This design was run with modified .lib files in place of the original ASAP7 PDK's. Gate delays, capacitances and power were changed (see the excerpt below), so these are not the results of the original ASAP7. The PDK's .lef, .gds and wire RC files are unchanged.

--- src/rtl/matmul_result_streamer.sv ---
// matmul_result_streamer
// Buffers whole result vectors from the matmul core and streams each one out
// as single WIDTH-bit words, lane 0 first. The buffer holds DEPTH vectors.
// in_ready depends only on registered state, so out_ready never reaches it.
// Optional feature macro: MATMUL_STREAM_PARITY_EN adds out_parity, the even
// parity (XOR reduction) of out_data.
module matmul_result_streamer #(
  parameter int WIDTH = 16,
  parameter int LANES = 4,
  parameter int DEPTH = 2
) (
  input  logic                     clk,
  input  logic                     rst,
  input  logic                     in_valid,
  output logic                     in_ready,
  input  logic [LANES*WIDTH-1:0]   in_vec,
  output logic                     out_valid,
  input  logic                     out_ready,
  output logic [WIDTH-1:0]         out_data,
  output logic [(LANES > 1 ? $clog2(LANES) : 1)-1:0] out_idx,
  output logic                     out_last,
  output logic [15:0]              frame_cnt
`ifdef MATMUL_STREAM_PARITY_EN
  ,
  output logic                     out_parity
`endif
);

  localparam int IDXW = (LANES > 1) ? $clog2(LANES) : 1;
  localparam int PW   = (DEPTH > 1) ? $clog2(DEPTH) : 1;
  localparam int CW   = $clog2(DEPTH + 1);

  logic [DEPTH-1:0][LANES*WIDTH-1:0] slot_q;
  logic [PW-1:0]   wr_ptr_q, wr_ptr_d;
  logic [PW-1:0]   rd_ptr_q, rd_ptr_d;
  logic [CW-1:0]   count_q, count_d;
  logic [IDXW-1:0] wptr_q, wptr_d;
  logic [15:0]     frame_q, frame_d;

  logic                        accept, beat, last_beat, head_last;
  logic [LANES-1:0][WIDTH-1:0] head_lanes;

  // Slot pointers wrap at DEPTH; DEPTH=1 keeps them pinned at zero.
  function automatic logic [PW-1:0] ptr_inc(input logic [PW-1:0] p);
    return (p == PW'(DEPTH - 1)) ? '0 : p + PW'(1);
  endfunction

  // Handshake and head-of-buffer view. Gating with rst keeps every output at
  // zero while reset is held, independent of what the state registers hold.
  assign head_lanes = slot_q[rd_ptr_q];
  assign head_last  = (wptr_q == IDXW'(LANES - 1));
  assign in_ready   = ~rst & (count_q < CW'(DEPTH));
  assign out_valid  = ~rst & (count_q != '0);
  assign out_data   = out_valid ? head_lanes[wptr_q] : '0;
  assign out_idx    = out_valid ? wptr_q : '0;
  assign out_last   = out_valid & head_last;
  assign frame_cnt  = frame_q;

  assign accept     = in_valid & in_ready;
  assign beat       = out_valid & out_ready;
  assign last_beat  = beat & head_last;

`ifdef MATMUL_STREAM_PARITY_EN
  // out_data is already zero when nothing is valid, so parity follows suit.
  assign out_parity = ^out_data;
`endif

  // Next-state for pointers, occupancy and the emitted-frame counter.
  always_comb begin
    wr_ptr_d = wr_ptr_q;
    rd_ptr_d = rd_ptr_q;
    wptr_d   = wptr_q;
    count_d  = count_q;
    frame_d  = frame_q;
    if (accept) wr_ptr_d = ptr_inc(wr_ptr_q);
    if (beat) begin
      if (head_last) begin
        wptr_d   = '0;
        rd_ptr_d = ptr_inc(rd_ptr_q);
        frame_d  = frame_q + 16'd1;
      end else begin
        wptr_d = wptr_q + IDXW'(1);
      end
    end
    // An accept and a last beat on the same edge cancel out.
    unique case ({accept, last_beat})
      2'b10:   count_d = count_q + CW'(1);
      2'b01:   count_d = count_q - CW'(1);
      default: count_d = count_q;
    endcase
  end

  // Control state register.
  always_ff @(posedge clk or posedge rst) begin
    if (rst) begin
      wr_ptr_q <= '0;
      rd_ptr_q <= '0;
      wptr_q   <= '0;
      count_q  <= '0;
      frame_q  <= '0;
    end else begin
      wr_ptr_q <= wr_ptr_d;
      rd_ptr_q <= rd_ptr_d;
      wptr_q   <= wptr_d;
      count_q  <= count_d;
      frame_q  <= frame_d;
    end
  end

  // Vector storage: a slot is written only on accept, so later in_vec changes
  // cannot disturb a captured vector.
  always_ff @(posedge clk or posedge rst) begin
    if (rst) begin
      slot_q <= '0;
    end else if (accept) begin
      slot_q[wr_ptr_q] <= in_vec;
    end
  end

endmodule
--- config.mk ---
export PLATFORM = asap7
export DESIGN_NAME = matmul_result_streamer
export DESIGN_NICKNAME = d
export VERILOG_FILES = /design/src/rtl/matmul_result_streamer.sv
export SDC_FILE = /design/constraint.sdc
export NUM_CORES = 1
export LEC_CHECK = 0
export CELL_PAD_IN_SITES_DETAIL_PLACEMENT = 0
export CELL_PAD_IN_SITES_GLOBAL_PLACEMENT = 2
export CORE_UTILIZATION = 44
export CORNER = TC
export DETAILED_ROUTE_END_ITERATION = 7
export DONT_BUFFER_PORTS = 1
export HOLD_SLACK_MARGIN = 8.0
export PLACE_DENSITY = 0.89
export SLEW_MARGIN = 20
export SYNTH_ARGS = -nofsm -noshare
export SYNTH_HDL_FRONTEND = slang
export SYNTH_SLANG_ARGS = --single-unit
export TC_NLDM_LIB_FILES = /design/modified/asap7sc7p5t_AO_RVT_TT_nldm_211120.lib /design/modified/asap7sc7p5t_INVBUF_RVT_TT_nldm_220122.lib /design/modified/asap7sc7p5t_OA_RVT_TT_nldm_211120.lib /design/modified/asap7sc7p5t_SIMPLE_RVT_TT_nldm_211120.lib /design/modified/asap7sc7p5t_SEQ_RVT_TT_nldm_220123.lib
--- constraint.sdc ---
# times in ps, capacitances in fF
create_clock -name clk -period 999 [get_ports clk]
set_clock_uncertainty 5 [all_clocks]
set_input_delay 149.85 -clock clk [delete_from_list [all_inputs] [get_ports clk]]
set_output_delay 149.85 -clock clk [all_outputs]
set_load 1 [all_outputs]
--- asap7_excerpts/config.mk ---
# From asap7/config.mk (excerpt)
# A value set with ?= is a default, which the design's own settings replace.
export DONT_USE_CELLS          = *x1p*_ASAP7* *xp*_ASAP7*
export DONT_USE_CELLS          += SDF* ICG*
export MIN_ROUTING_LAYER       ?= M2
export MIN_CLK_ROUTING_LAYER   ?= M4
export MAX_ROUTING_LAYER       ?= M7
--- asap7_excerpts/tech.lef ---
# From asap7/lef/asap7_tech_1x_201209.lef (excerpt)
LAYER M1
  TYPE ROUTING ;
  DIRECTION VERTICAL ;
  PITCH 0.036 ;
  WIDTH 0.018 ;
END M1
LAYER M2
  TYPE ROUTING ;
  DIRECTION HORIZONTAL ;
  WIDTH 0.018 ;
  PITCH 0.045 0.036 ;
END M2
LAYER M3
  TYPE ROUTING ;
  DIRECTION VERTICAL ;
  PITCH 0.036 ;
  WIDTH 0.018 ;
END M3
LAYER M4
  TYPE ROUTING ;
  DIRECTION HORIZONTAL ;
  PITCH 0.048 ;
  WIDTH 0.024 ;
END M4
LAYER M5
  TYPE ROUTING ;
  DIRECTION VERTICAL ;
  PITCH 0.048 ;
  WIDTH 0.024 ;
END M5
LAYER M6
  TYPE ROUTING ;
  DIRECTION HORIZONTAL ;
  PITCH 0.064 ;
  WIDTH 0.032 ;
END M6
LAYER M7
  TYPE ROUTING ;
  DIRECTION VERTICAL ;
  PITCH 0.064 ;
  WIDTH 0.032 ;
  TYPE ROUTING ;
  DIRECTION VERTICAL ;
END M7
# From asap7/lef/asap7sc7p5t_28_R_1x_220121a.lef (excerpt)
SITE asap7sc7p5t
  CLASS CORE ;
  SIZE 0.054 BY 0.270 ;
END asap7sc7p5t
--- asap7_excerpts/setRC.tcl ---
# From asap7/setRC.tcl (excerpt)
# Resistance in kohm and capacitance in fF, per um of wire. Final timing uses extracted values instead.
set_layer_rc -layer M2 -resistance 4.62311E-02 -capacitance 1.84542E-01
set_layer_rc -layer M3 -resistance 3.63251E-02 -capacitance 1.53955E-01
set_layer_rc -layer M4 -resistance 2.03083E-02 -capacitance 1.89434E-01
set_layer_rc -layer M5 -resistance 1.93005E-02 -capacitance 1.71593E-01
set_layer_rc -layer M6 -resistance 1.18619E-02 -capacitance 1.76146E-01
set_layer_rc -layer M7 -resistance 1.25311E-02 -capacitance 1.47030E-01
set_wire_rc -signal -resistance 3.23151E-02 -capacitance 1.73323E-01
set_wire_rc -clock -resistance 5.13971E-02 -capacitance 1.44549E-01
--- asap7_excerpts/modified/cells.lib ---
/* Modified .lib (not the original ASAP7 values) */
/* An excerpt, not the whole library; the values are the modified ones that the flow read. Cells:
   for some kinds of gate, the type with the most total area after synthesis (run 1). Some cells of
   the worst setup path after layout (run 1) are included. Some of that path's arcs have their delay
   table, with only the index points near the path's slews and loads. Of an arc's conditions, only
   those that set its delay on the path are kept. The other tables are samples, cut to their first
   index points. All files have the units and conditions of the first. Other cells, attributes and
   tables are omitted. */
/* /design/modified/asap7sc7p5t_AO_RVT_TT_nldm_211120.lib (modified) */
library (asap7sc7p5t_AO_RVT_TT_nldm_211120) {
  delay_model : table_lookup;
  capacitive_load_unit (1,ff);
  leakage_power_unit : "1pW";
  time_unit : "1ps";
  voltage_unit : "1V";
  nom_voltage : 0.7;
  lu_table_template (delay_template_7x7_x1) {
    variable_1 : input_net_transition;
    variable_2 : total_output_net_capacitance;
  }
  cell (AO33x2_ASAP7_75t_R) {
    area : 0.1458;
    leakage_power () {
      value : 98.6827;
    }
    pin (Y) {
      direction : output;
      function : "(A1 * A2 * A3) + (B1 * B2 * B3)";
      max_capacitance : 92.16;
      timing () {
        related_pin : "A3";
        timing_sense : positive_unate;
        timing_type : combinational;
        when : "(A1 * A2 * B1 * B2 * !B3)";
        cell_fall (delay_template_7x7_x1) {
          index_1 ("10, 20, 40");
          index_2 ("1.44, 2.88");
          values ( \
            "52.9073, 58.1026", \
            "56.2183, 61.4203", \
            "62.5789, 67.769" \
          );
        }
      }
    }
    pin (A1) {
      direction : input;
      capacitance : 0.507468;
    }
    pin (A2) {
      direction : input;
      capacitance : 0.441835;
    }
    pin (A3) {
      direction : input;
      capacitance : 0.47603;
    }
    pin (B1) {
      direction : input;
      capacitance : 0.541209;
    }
    pin (B2) {
      direction : input;
      capacitance : 0.481925;
    }
    pin (B3) {
      direction : input;
      capacitance : 0.503705;
    }
  }
}
/* /design/modified/asap7sc7p5t_INVBUF_RVT_TT_nldm_220122.lib (modified) */
library (asap7sc7p5t_INVBUF_RVT_TT_nldm_211120) {
  lu_table_template (delay_template_7x7_x1) {
    variable_1 : input_net_transition;
    variable_2 : total_output_net_capacitance;
  }
  cell (BUFx16f_ASAP7_75t_R) {
    area : 0.32076;
    pin (Y) {
      direction : output;
      function : "A";
      max_capacitance : 737.28;
      timing () {
        related_pin : "A";
        timing_sense : positive_unate;
        timing_type : combinational;
        cell_rise (delay_template_7x7_x1) {
          index_1 ("10, 20, 40, 80, 160, 320");
          index_2 ("11.52, 23.04, 46.08, 92.16");
          values ( \
            "21.3296, 25.1165, 32.134, 45.0422", \
            "24.8254, 28.6898, 35.5704, 48.6007", \
            "30.6621, 34.5488, 41.476, 54.5253", \
            "38.6778, 42.7308, 49.7262, 62.828", \
            "49.2654, 53.5767, 60.7998, 73.8848", \
            "63.3651, 68.2748, 75.9031, 89.1296" \
          );
        }
      }
    }
    pin (A) {
      direction : input;
      capacitance : 2.69315;
    }
  }
  cell (BUFx2_ASAP7_75t_R) {
    area : 0.0729;
    leakage_power () {
      value : 90.0412;
    }
    pin (Y) {
      direction : output;
      function : "A";
      max_capacitance : 92.16;
    }
    pin (A) {
      direction : input;
      capacitance : 0.614421;
    }
  }
  cell (INVx1_ASAP7_75t_R) {
    area : 0.04374;
    leakage_power () {
      value : 28.6489;
    }
    pin (Y) {
      direction : output;
      function : "!A";
      max_capacitance : 46.08;
    }
    pin (A) {
      direction : input;
      capacitance : 0.576533;
    }
  }
  cell (INVx3_ASAP7_75t_R) {
    area : 0.0729;
    pin (Y) {
      direction : output;
      function : "!A";
      max_capacitance : 92.16;
      timing () {
        related_pin : "A";
        timing_sense : negative_unate;
        timing_type : combinational;
        cell_rise (delay_template_7x7_x1) {
          index_1 ("80, 160");
          index_2 ("23.04, 46.08, 92.16");
          values ( \
            "56.3938, 83.8041, 138.237", \
            "77.6875, 111.356, 166.064" \
          );
        }
      }
    }
    pin (A) {
      direction : input;
      capacitance : 1.64318;
    }
  }
}
/* /design/modified/asap7sc7p5t_OA_RVT_TT_nldm_211120.lib (modified) */
library (asap7sc7p5t_OA_RVT_TT_nldm_211120) {
  lu_table_template (delay_template_7x7_x1) {
    variable_1 : input_net_transition;
    variable_2 : total_output_net_capacitance;
  }
  power_lut_template (power_template_7x7_x1) {
    variable_1 : input_transition_time;
    variable_2 : total_output_net_capacitance;
  }
  cell (OA21x2_ASAP7_75t_R) {
    area : 0.10206;
    leakage_power () {
      value : 188.491;
    }
    pin (Y) {
      direction : output;
      function : "(A1 * B) + (A2 * B)";
      max_capacitance : 92.16;
      timing () {
        related_pin : "A1";
        timing_sense : positive_unate;
        timing_type : combinational;
        cell_fall (delay_template_7x7_x1) {
          index_1 ("20, 40");
          index_2 ("1.44, 2.88");
          values ( \
            "23.4943, 26.4461", \
            "27.403, 30.3753" \
          );
        }
      }
      internal_power () {
        related_pin : "B";
        when : "(!A1 * A2)";
        rise_power (power_template_7x7_x1) {
          index_1 ("5, 10, 20");
          index_2 ("1.44, 2.88, 5.76");
          values ( \
            "0.221405, 0.232105, 0.24296", \
            "0.216685, 0.227062, 0.238195", \
            "0.211351, 0.216155, 0.228246" \
          );
        }
      }
    }
    pin (A1) {
      direction : input;
      capacitance : 0.63234;
    }
    pin (A2) {
      direction : input;
      capacitance : 0.666776;
    }
    pin (B) {
      direction : input;
      capacitance : 0.652826;
    }
  }
}
/* /design/modified/asap7sc7p5t_SIMPLE_RVT_TT_nldm_211120.lib (modified) */
library (asap7sc7p5t_SIMPLE_RVT_TT_nldm_211120) {
  lu_table_template (delay_template_7x7_x1) {
    variable_1 : input_net_transition;
    variable_2 : total_output_net_capacitance;
  }
  power_lut_template (power_template_7x7_x1) {
    variable_1 : input_transition_time;
    variable_2 : total_output_net_capacitance;
  }
  cell (AND2x2_ASAP7_75t_R) {
    area : 0.08748;
    leakage_power () {
      value : 152.782;
    }
    pin (Y) {
      direction : output;
      function : "(A * B)";
      max_capacitance : 92.16;
      timing () {
        related_pin : "A";
        timing_sense : positive_unate;
        timing_type : combinational;
        cell_rise (delay_template_7x7_x1) {
          index_1 ("5, 10");
          index_2 ("1.44, 2.88");
          values ( \
            "19.2292, 22.775", \
            "20.4278, 23.963" \
          );
        }
      }
    }
    pin (A) {
      direction : input;
      capacitance : 0.618657;
    }
    pin (B) {
      direction : input;
      capacitance : 0.673692;
    }
  }
  cell (NAND2x1_ASAP7_75t_R) {
    area : 0.08748;
    leakage_power () {
      value : 53.8289;
    }
    pin (Y) {
      direction : output;
      function : "(!A) + (!B)";
      max_capacitance : 46.08;
      timing () {
        related_pin : "A";
        timing_sense : negative_unate;
        timing_type : combinational;
        cell_fall (delay_template_7x7_x1) {
          index_1 ("20, 40, 80, 160");
          index_2 ("0.72, 1.44");
          values ( \
            "10.6367, 13.1409", \
            "13.2224, 16.3091", \
            "16.2852, 20.5129", \
            "19.0939, 25.0875" \
          );
        }
      }
      internal_power () {
        related_pin : "B";
        rise_power (power_template_7x7_x1) {
          index_1 ("5, 10, 20");
          index_2 ("0.72, 1.44, 2.88");
          values ( \
            "0.333499, 0.346766, 0.357511", \
            "0.320379, 0.330773, 0.342796", \
            "0.3074, 0.315309, 0.327288" \
          );
        }
      }
    }
    pin (A) {
      direction : input;
      capacitance : 1.02979;
    }
    pin (B) {
      direction : input;
      capacitance : 1.02994;
    }
  }
  cell (NOR2x1_ASAP7_75t_R) {
    area : 0.08748;
    leakage_power () {
      value : 57.444;
    }
    pin (Y) {
      direction : output;
      function : "(!A * !B)";
      max_capacitance : 46.08;
      timing () {
        related_pin : "A";
        timing_sense : negative_unate;
        timing_type : combinational;
        cell_rise (delay_template_7x7_x1) {
          index_1 ("5, 10, 20");
          index_2 ("0.72, 1.44");
          values ( \
            "9.11622, 11.872", \
            "10.5931, 13.3707", \
            "12.938, 16.0287" \
          );
        }
      }
    }
    pin (A) {
      direction : input;
      capacitance : 1.1816;
    }
    pin (B) {
      direction : input;
      capacitance : 1.20027;
    }
  }
  cell (OR4x1_ASAP7_75t_R) {
    area : 0.10206;
    leakage_power () {
      value : 76.3911;
    }
    pin (Y) {
      direction : output;
      function : "(A) + (B) + (C) + (D)";
      max_capacitance : 46.08;
      timing () {
        related_pin : "A";
        timing_sense : positive_unate;
        timing_type : combinational;
        cell_rise (delay_template_7x7_x1) {
          index_1 ("5, 10");
          index_2 ("0.72, 1.44");
          values ( \
            "11.742, 14.4091", \
            "13.2165, 15.8711" \
          );
        }
      }
    }
    pin (A) {
      direction : input;
      capacitance : 0.637907;
    }
    pin (B) {
      direction : input;
      capacitance : 0.590485;
    }
    pin (C) {
      direction : input;
      capacitance : 0.586121;
    }
    pin (D) {
      direction : input;
      capacitance : 0.606938;
    }
  }
  cell (TIEHIx1_ASAP7_75t_R) {
    area : 0.04374;
    leakage_power () {
      value : 0.780381;
    }
    pin (H) {
      direction : output;
      function : "1";
    }
  }
  cell (XNOR2x2_ASAP7_75t_R) {
    area : 0.16038;
    leakage_power () {
      value : 224.71;
    }
    pin (Y) {
      direction : output;
      function : "(A * B) + (!A * !B)";
      max_capacitance : 92.16;
      timing () {
        related_pin : "A";
        timing_sense : positive_unate;
        timing_type : combinational;
        when : "B";
        cell_rise (delay_template_7x7_x1) {
          index_1 ("5, 10");
          index_2 ("1.44, 2.88, 5.76");
          values ( \
            "29.4942, 34.4718, 43.0199", \
            "31.0493, 36.0262, 44.576" \
          );
        }
      }
    }
    pin (A) {
      direction : input;
      capacitance : 1.18664;
    }
    pin (B) {
      direction : input;
      capacitance : 1.14722;
    }
  }
}
/* /design/modified/asap7sc7p5t_SEQ_RVT_TT_nldm_220123.lib (modified) */
library (asap7sc7p5t_SEQ_RVT_TT_nldm_220123) {
  lu_table_template (delay_template_7x7) {
    variable_1 : input_net_transition;
    variable_2 : total_output_net_capacitance;
  }
  power_lut_template (passive_power_template_7x1) {
    variable_1 : input_transition_time;
  }
  cell (DFFASRHQNx1_ASAP7_75t_R) {
    area : 0.37908;
    leakage_power () {
      value : 155.82;
    }
    pin (QN) {
      direction : output;
      function : "IQN";
      max_capacitance : 46.08;
      timing () {
        related_pin : "CLK";
        timing_sense : non_unate;
        timing_type : rising_edge;
        cell_fall (delay_template_7x7) {
          index_1 ("10, 20");
          index_2 ("5.76, 11.52, 23.04, 46.08");
          values ( \
            "98.0257, 123.753, 169.893, 259.239", \
            "102.028, 127.757, 173.898, 263.246" \
          );
        }
      }
    }
    pin (CLK) {
      direction : input;
      capacitance : 0.564737;
      internal_power () {
        when : "(!D * !RESETN * !SETN * !QN)";
        rise_power (passive_power_template_7x1) {
          index_1 ("5, 10");
          values ( \
            "0.37916, 0.375033" \
          );
        }
      }
    }
    pin (D) {
      direction : input;
      capacitance : 0.685248;
    }
    pin (RESETN) {
      direction : input;
      capacitance : 0.902544;
    }
    pin (SETN) {
      direction : input;
      capacitance : 1.31693;
    }
    ff (IQN,IQNN) {
      clear : "!SETN";
      clocked_on : "CLK";
      next_state : "!D";
      preset : "!RESETN";
    }
  }
}
(results with the modified .lib)
---- Yosys cells after proc, flatten, opt, wreduce, memory -nomap -nowiden ----
Index checks and enable logic that the tools add are counted.
word-level totals
  logic and storage cells ................. 45
  bits in registers ....................... 150
  output and inout port bits .............. 37
  input bits .............................. 68
operators by class
  reductions and logical operators ........ 4
  multiplexer cells ....................... 13
  eq/ne operators ......................... 3
  bitwise gates (word level) .............. 7
  $lt $le $gt $ge ......................... 5
  $add $sub $neg .......................... 6
operators by type and width
  operator               count
  $mux 64                3
  $bwmux 128             1
  $demux 64 s1           1
  $bmux 16 s2            1
  $mux 16                2
  $add 16x1->16 const B  1
  $and 1x1->1            6
  $add 2x1->2 const B    2
  $eq 2x2->1 const B     2
  $lt 1x2->1 const B     2
  $mux 2                 2
  $pmux 2 s2             1
  $reduce_bool 2->1      2
  $lt 2x3->1 const B     1
  $add 1x1->1 const B    2
  $eq 2x1->1 const B     1
  $lt 2x2->1 const B     1
  $mux 1                 2
  $reduce_and 2->1       1
  $sub 2x1->2 const B    1
  $ge 1x1->1 const B     1
  $logic_and 1x1->1      1
  $not 1->1              1

---- Logic depth before layout (Yosys ltp) ----
Gate-level depths: netlist (run 1).
  word-level depth ........................ 6
  depth in mapped cells ................... 6
  gate-level depth less buffers ........... 4

---- Worst setup path after synthesis (run 1) ----
No wires, ideal clock.
  path type ............................... input to output
  from .................................... input port rst
  to ...................................... output port in_ready
  path buffers ............................ 0
  stages .................................. 2
  required time ........................... 844.2 ps
  arrival time ............................ 738.8 ps
  setup slack ............................. 105.3 ps
  path through ............................ INVx1 AND2x2
on the way
  cells in the longest elaborated chain, start to end .. 2
ends and longest elaborated chain
  item                RTL line  RTL
  start: declaration  13        input logic rst,
  $not 1->1           52        assign in_ready = ~rst & (count_q < CW'(DEPTH));
  $and 1x1->1         52
  end: declaration    15        output logic in_ready,
No other way between the ends.

---- Worst setup path after layout (run 1) ----
  from .................................... register wptr_q[0]
  to ...................................... output port out_data[12]
on the way
  cells in the longest elaborated chain, start to end .. 3
ends and longest elaborated chain
  item                           RTL line  RTL
  start: declaration             37        logic [IDXW-1:0] wptr_q, wptr_d;
  start signal: assignment       104       wptr_q <= wptr_d;
  $bmux 16 s2                    54        assign out_data = out_valid ? head_lanes[wptr_q] : '0;
  $mux 16 (implied by the code)  54
  $mux 16                        54
  end: declaration               19        output logic [WIDTH-1:0] out_data,
No other way between the ends. The select of a mux whose other input is x is not followed.

---- Cells and area after synthesis (run 1), for the excerpt's cell types ----
instances and area
  cell              count  area of all instances (µm²)
  DFFASRHQNx1       150    56.862
  NAND2x1           256    22.395
  OA21x2            146    14.901
  AO33x2            32     4.666
  BUFx2             49     3.572
  XNOR2x2           13     2.085
  INVx1             26     1.137
  OR4x1             7      0.714
  NOR2x1            8      0.700
  AND2x2            5      0.437
  TIEHIx1           1      0.044
  other types (10)  27     3.251
  total             720    110.764

---- Cell delays on the worst setup path of the routed design (run 1) ----
With extracted wires. A load is pins plus wire; the timer also models wire resistance, so a delay can differ from the table's value at that load.
start of the path
  path type ............................... register to output
  clock arrival at the launching flip-flop .. 91.8 ps
arc by arc
  cell         timing arc  edge in and out  wire delay to the input (ps)  input slew (ps)  fanout  load capacitance (fF)  cell delay (ps)  output arrival (ps)
  DFFASRHQNx1  CLK -> QN   rise -> fall     0.0                           19.2             14      15.60                  143.1            234.9
  INVx3        A -> Y      fall -> rise     0.7                           148.5            21      26.68                  76.6             312.3
  BUFx16f      A -> Y      rise -> rise     2.8                           105.7            20      26.55                  45.3             360.4
  BUFx16f      A -> Y      rise -> rise     5.7                           32.0             25      30.02                  30.2             396.3
  NAND2x1      A -> Y      rise -> fall     12.6                          47.1             1       0.53                   12.9             421.8
  AO33x2       A3 -> Y     fall -> fall     0.0                           13.3             1       1.31                   53.5             475.3
  OA21x2       A1 -> Y     fall -> fall     0.2                           20.1             1       1.29                   23.2             498.7
at the end point
  arrival time ............................ 498.8 ps
  required time ........................... 844.1 ps
  setup slack ............................. 345.3 ps

(results with the modified .lib)
==> reports/metrics.cfg, run 1 <==
[floorplan]
initial_utilization_pct = 44.7
std_cell_rows = 58
vertical_extent_of_the_die_um = 17.9
design.die.area_um2 = 319
fp.coreArea_um2 = 248
pin_count = 105
die-width_um = 17.9

[worst_setup_path]
ff2ff_path_depth = 6
setup.reg_to_reg.worst_slack_ps = 510
critical_path_required_ps = 844
critical_path_arrival_ps = 499
worst_setup_path_start_kind = flop
worstPathMaxFanout = 25
r2r-end = slot_q[49]$_DFFE_PP0P_
timing.critical_path.to_type = output port
setup.worst_path.class = flop to output port
critical_path.reg2reg.startpoint = count_q[1]$_DFFE_PP0P_

[clocking]
clock_tree.htree_level_count = 4
clock_sink_count = 150
cts_tree = built
clk-insertion-delay-late_ps = 92
cts-buffers-inserted = 17
clockBufferDepth = 2
postCtsSetupBuffers = 0
worst_setup_hold_path_clk_slew_ps = 21
post_cts_resize_count = 0
ctsHoldBuffers = 0
cts-root-buf = BUFx4_ASAP7_75t_R

[placement]
numPlacedInstances = 939
gp_congestion = 0.544
worst_setup_slack_post_dpl_ps = 448
dp_hpwl_um = 1630
placement.io_buffers = 0

[sta]
grt_setup_unrepaired = no
final.setup.worst_slack_ps = 345
worst_pin_slew_ps = 243
finalHoldViolCount = 0
achievable_frequency_mhz = 1530
hold-worst-slack_ps = 49.2
timing.max_slew.rel_slack_pct = 24.1
finalMaxSlewViolations = 0
min_period_ps = 654
timing.setup.tns_ps = 0
setup_violations = 0
timing.final.crit_share_pct = 65.4

[synth]
synthesis.yosys.warnings = 1
share_of_the_synthesized_area_in_the_top_cell_type_pct = 51.3
ys_seq_elements = 150
netlist_top_cells_area = DFFASRHQNx1_ASAP7_75t_R, NAND2x1_ASAP7_75t_R, OA21x2_ASAP7_75t_R, AO33x2_ASAP7_75t_R, BUFx2_ASAP7_75t_R
ys_dominant_reg_cell = DFFASRHQNx1_ASAP7_75t_R
seq_total_area_yosys_pct = 51.3
synth_cells = 720
synth.most_common_cell = NAND2x1_ASAP7_75t_R
synth-async-reset-ratio_pct = 100
commonest_cells_in_the_synthesized_netlist = NAND2x1_ASAP7_75t_R, DFFASRHQNx1_ASAP7_75t_R, OA21x2_ASAP7_75t_R
synth.lib_cells_used.distinct = 21
yosysTopAreaCell = DFFASRHQNx1_ASAP7_75t_R
postSynthAreaPerCell_um2 = 0.154
netlist_area_um2 = 111

[layout]
final_layout_size_suffix_gt1_share_pct = 28.1
antenna-diode-count = 0
areaGrowthSynthToFinish_pct = 14.2
fillers = 1230
finish.cell_count_without_fillers = 976
total_number_of_nets_in_the_final_design = 915

[global_route]
largest_net_degree_at_the_start_of_global_routing = 129
first_pass_grt_wire_length_um = 3710
grt.total_usage_pct = 9.19
globalRoute.totalOverflow = 0
first_global_vias = 6667

[drt]
m3_length_um = 1140
m2Wirelength_um = 785
ant_nets = 0
wire_length_per_cell_after_detailed_routing_um = 2.47
wl_um = 2410
drt_iter0_markers = 137
first_pass_iters = 4
route.vias.total = 7091
post_drt_via_cell_ratio = 7.27
post-route-drc-count = 0
wl_m4_um = 366

[power_and_ir_drop]
p_switching_mw = 0.352
switching_fraction_of_total_power_pct = 31.3
sequential_share_of_power_pct = 45.0
peakVddDrop_v = 0.00286
internal_power_mw = 0.774
p_leak_nw = 55.8
comb_power_share_pct = 39.3
power_density_of_the_placed_cells_nw_per_um2 = 8900
pwr-share-clk_pct = 15.7
fin_total_pwr_mw = 1.13

[worst_hold_path]
min_path_type = input port to asynchronous set/reset pin

[outcome]
status = finished, final reports clean

[job]
drv.max_cap_violation_count = 0

worst max-delay path, cell delays in order (launching register included):
cell	delay, ps
DFFASRHQNx1_ASAP7_75t_R	143
INVx3_ASAP7_75t_R	77
BUFx16f_ASAP7_75t_R	45
BUFx16f_ASAP7_75t_R	30
NAND2x1_ASAP7_75t_R	13
AO33x2_ASAP7_75t_R	53
OA21x2_ASAP7_75t_R	23
cell type report:
cell class	count	area [µm²]	share of cell area, %
Tie cell	150	6.56	5.19
Clock inverter	15	3.51	2.78
Clock buffer	17	3.37	2.66
Inverter	26	1.20	0.945
Sequential cell	150	56.9	45.0
Multi-Input combinational cell	493	49.1	38.8
Timing Repair Buffer	9	2.54	2.01
Tap cell	116	3.38	2.67
flip-flops by register name, indices dropped and copies added, names as in the netlist:
signal / flops
rd_ptr_q: 1
count_q: 2
slot_q: 128
wr_ptr_q: 1
frame_cnt: 16
wptr_q: 2
worst max-delay path by stage:
stage | depth (start not counted) | end | slack [ps] | start
after floorplan | 2 | in_ready | 105 | rst
after global placement | 4 | out_data[2] | 454 | wptr_q[0]$_DFFE_PP0P_
after detailed placement | 4 | out_data[2] | 448 | wptr_q[0]$_DFFE_PP0P_
after CTS | 4 | out_data[2] | 344 | wptr_q[0]$_DFFE_PP0P_
after global routing | 6 | out_data[12] | 326 | wptr_q[0]$_DFFE_PP0P_
final | 6 | out_data[12] | 345 | wptr_q[0]$_DFFE_PP0P_
routing by layer:
| layer | share of wire [%] | up-vias | global-route usage, % |
|---|---|---|---|
| M2 | 33 | 4010 | 19.4 |
| M3 | 48 | 484 | 17.5 |
| M4 | 15 | 84 | 5.77 |
| M1 | - | 2511 | - |
| M5 | 4.5 | 2 | 3.02 |
| M7 | 0 | - | 0 |
| M6 | 0 | 0 | 0 |
power by group through the flow:
| stage | Combinational, mW | Clock [mW] | Sequential [mW] |
|---|---|---|---|
| after floorplan | 0.407 | 0 | 0.502 |
| after global placement | 0.430 | 0 | 0.513 |
| after detailed placement | 0.435 | 0 | 0.515 |
| after CTS | 0.436 | 0.178 | 0.508 |
| after global routing | 0.462 | 0.183 | 0.512 |
| final | 0.443 | 0.176 | 0.507 |
cell families (layout without fill, tap and decap cells):
family,Yosys count,in the layout,synth area share (%)
compound gates,183,183,18.2
xor+xnor,19,19,2.82
other cells,1,150,0.0395
flops,150,150,51.3
simple gates,291,291,23.2
buf+inv,76,67,4.33
layout by cell type (no fill, tap or decap), types with 3 or more instances in the layout:
master / n
NAND2x1_ASAP7_75t_R: 256
DFFASRHQNx1_ASAP7_75t_R: 150
TIEHIx1_ASAP7_75t_R: 150
OA21x2_ASAP7_75t_R: 146
AO33x2_ASAP7_75t_R: 32
INVx1_ASAP7_75t_R: 24
BUFx10_ASAP7_75t_R: 17
XNOR2x2_ASAP7_75t_R: 13
NOR2x1_ASAP7_75t_R: 8
OR3x1_ASAP7_75t_R: 7
OR4x1_ASAP7_75t_R: 7
OR5x1_ASAP7_75t_R: 6
XNOR2x1_ASAP7_75t_R: 5
INVx3_ASAP7_75t_R: 5
AND2x2_ASAP7_75t_R: 5
CKINVDCx8_ASAP7_75t_R: 3
CKINVDCx6p67_ASAP7_75t_R: 3
BUFx24_ASAP7_75t_R: 3
stage by stage:
stage	area, µm²	util, %
floorplan	117	-
global placement	118	47.5
detailed placement	118	47.5
CTS	125	50.3
global route	126	51.0
finish	126	51.0
Power figures use the tool's default switching activity.
==> run 2: changes to the inputs <==
- clock period: 999 -> 650 ps (I/O delays scaled with it)
(results with the modified .lib)
==> reports/metrics.cfg, run 2 (same netlist as run 1, synthesis figures left out) <==
[layout]
antenna-diode-count = 0
final_core_util_pct = 53.0
fillers = 1230
largest_register_ff_count = 128
final_layout_size_suffix_gt1_share_pct = 33.2
total_number_of_nets_in_the_final_design = 981
final_cell_mix = NAND2x1_ASAP7_75t_R, DFFASRHQNx1_ASAP7_75t_R, TIEHIx1_ASAP7_75t_R
areaGrowthSynthToFinish_pct = 18.5
reg_with_most_ffs = slot_q
mostFrequentLayoutCell = NAND2x1_ASAP7_75t_R

[power_and_ir_drop]
pwr-share-clk_pct = 15.0
internal_power_mw = 1.19
p_switching_mw = 0.539
p_leak_nw = 59.9
switching_fraction_of_total_power_pct = 31.1
power_density_of_the_placed_cells_nw_per_um2 = 13200
comb_power_share_pct = 40.3
peakVddDrop_v = 0.00449
sequential_share_of_power_pct = 44.7

[sta]
timing.setup.tns_ps = 0
setup_violations = 0
min_period_ps = 508
worst_pin_slew_ps = 227
timing.final.crit_share_pct = 78.2
finalHoldViolCount = 0
achievable_frequency_mhz = 1970
timing.max_slew.rel_slack_pct = 29.2
finalMaxSlewViolations = 0
grt_setup_unrepaired = no

[global_route]
globalRoute.totalOverflow = 0
grt.total_usage_pct = 9.26
grt_use_m4_pct = 4.10
largest_net_degree_at_the_start_of_global_routing = 129
grtUsagem3_pct = 18.3
m2_usage_pct = 20.8
first_pass_grt_wire_length_um = 3770
grt_most_used_layer = M2
first_global_vias = 6951

[clocking]
cts-root-buf = BUFx4_ASAP7_75t_R
post_cts_resize_count = 0
clk-insertion-delay-late_ps = 94
cts_tree = built
worst_setup_hold_path_clk_slew_ps = 20
clock_sink_count = 150
cts-buffers-inserted = 17
clock_tree.htree_level_count = 4
postCtsSetupBuffers = 0
clockBufferDepth = 2

[outcome]
status = finished, final reports clean

[floorplan]
die-width_um = 17.9
pin_count = 105
std_cell_rows = 58
fp.coreArea_um2 = 248
initial_utilization_pct = 44.7
design.die.area_um2 = 319
vertical_extent_of_the_die_um = 17.9

[drt]
m2Wirelength_um = 869
wire_length_per_cell_after_detailed_routing_um = 2.33
drt_iter0_markers = 153
m3_length_um = 1200
first_pass_iters = 4
post-route-drc-count = 0
wl_um = 2430
post_drt_via_cell_ratio = 7.15
route.vias.total = 7448
ant_nets = 0
wl_m4_um = 275

[worst_setup_path]
cp-startpoint = wptr_q[1]$_DFFE_PP0P_
worst_setup_path_start_kind = flop
critical_path_arrival_ps = 406
setup.reg_to_reg.worst_slack_ps = 232
critical_path_required_ps = 548
worstPathMaxFanout = 16
r2r-end = slot_q[0]$_DFFE_PP0P_
critical_path.reg2reg.startpoint = count_q[1]$_DFFE_PP0P_
setup.worst_path.class = flop to output port
ff2ff_path_depth = 7
timing.critical_path.to_type = output port

[placement]
dp_hpwl_um = 1670
gp_congestion = 0.548
placement.io_buffers = 0

[worst_hold_path]
min_path_type = input port to asynchronous set/reset pin

[job]
drv.max_cap_violation_count = 0

## run 2: worst max-delay path by stage
stage | endpoint | slack, ps
floorplan | count_q[0]$_DFFE_PP0P_ | 99
global placement | frame_cnt[6]$_DFFE_PP0P_ | 235
detailed placement | frame_cnt[11]$_DFFE_PP0P_ | 229
CTS | out_data[10] | 144
global route | out_data[10] | 126
finish | out_data[13] | 142
## run 2: cell type report
cell class | instances | area [µm²] | share of cell area, %
Tie cell | 150 | 6.56 | 5.00
Clock buffer | 17 | 3.37 | 2.57
Tap cell | 116 | 3.38 | 2.58
Timing Repair Buffer | 75 | 7.83 | 5.97
Inverter | 26 | 1.21 | 0.922
Sequential cell | 150 | 56.9 | 43.3
Multi-Input combinational cell | 493 | 49.1 | 37.4
Clock inverter | 15 | 2.96 | 2.26
## run 2: stage by stage
stage          setup slack [ps]  cell area (µm²)  power [mW]  hold WS [ps]  std cells
2_1_floorplan              99.4              117        1.39          72.4        869
3_3_place_gp                235              118        1.45          74.0        939
3_5_place_dp                229              118        1.46          74.0        939
4_1_cts                     144              129        1.72          14.9       1036
5_1_grt                     126              131        1.78          8.03       1042
6_report                    142              131        1.73          6.88       1042
## run 2: worst max-delay path, stage by stage, from the launching register on
cell,delay (ps)
DFFASRHQNx1_ASAP7_75t_R,110
INVx1_ASAP7_75t_R,29
NOR2x1_ASAP7_75t_R,54
AO33x2_ASAP7_75t_R,86
OA21x2_ASAP7_75t_R,23
## run 2: power by group through the flow
stage	sequential (mW)	combinational, mW	clock, mW
final	0.774	0.698	0.259
after CTS	0.774	0.683	0.261
after detailed placement	0.785	0.671	0
after global placement	0.783	0.664	0
after floorplan	0.769	0.625	0
after global routing	0.782	0.726	0.270
## run 2: repair_timing
item | 4_1_cts | 5_1_grt
hold endpoints to repair | 154 | 0
hold buffers | 65 | 0
endpoints found under the setup margin | 0 | 0
## run 2: routing by layer
| layer | part of all wire, % | vias up |
|---|---|---|
| M6 | 0 | 0 |
| M4 | 11 | 76 |
| M2 | 36 | 4271 |
| M5 | 3.4 | 2 |
| M1 | - | 2641 |
| M7 | 0 | - |
| M3 | 49 | 458 |
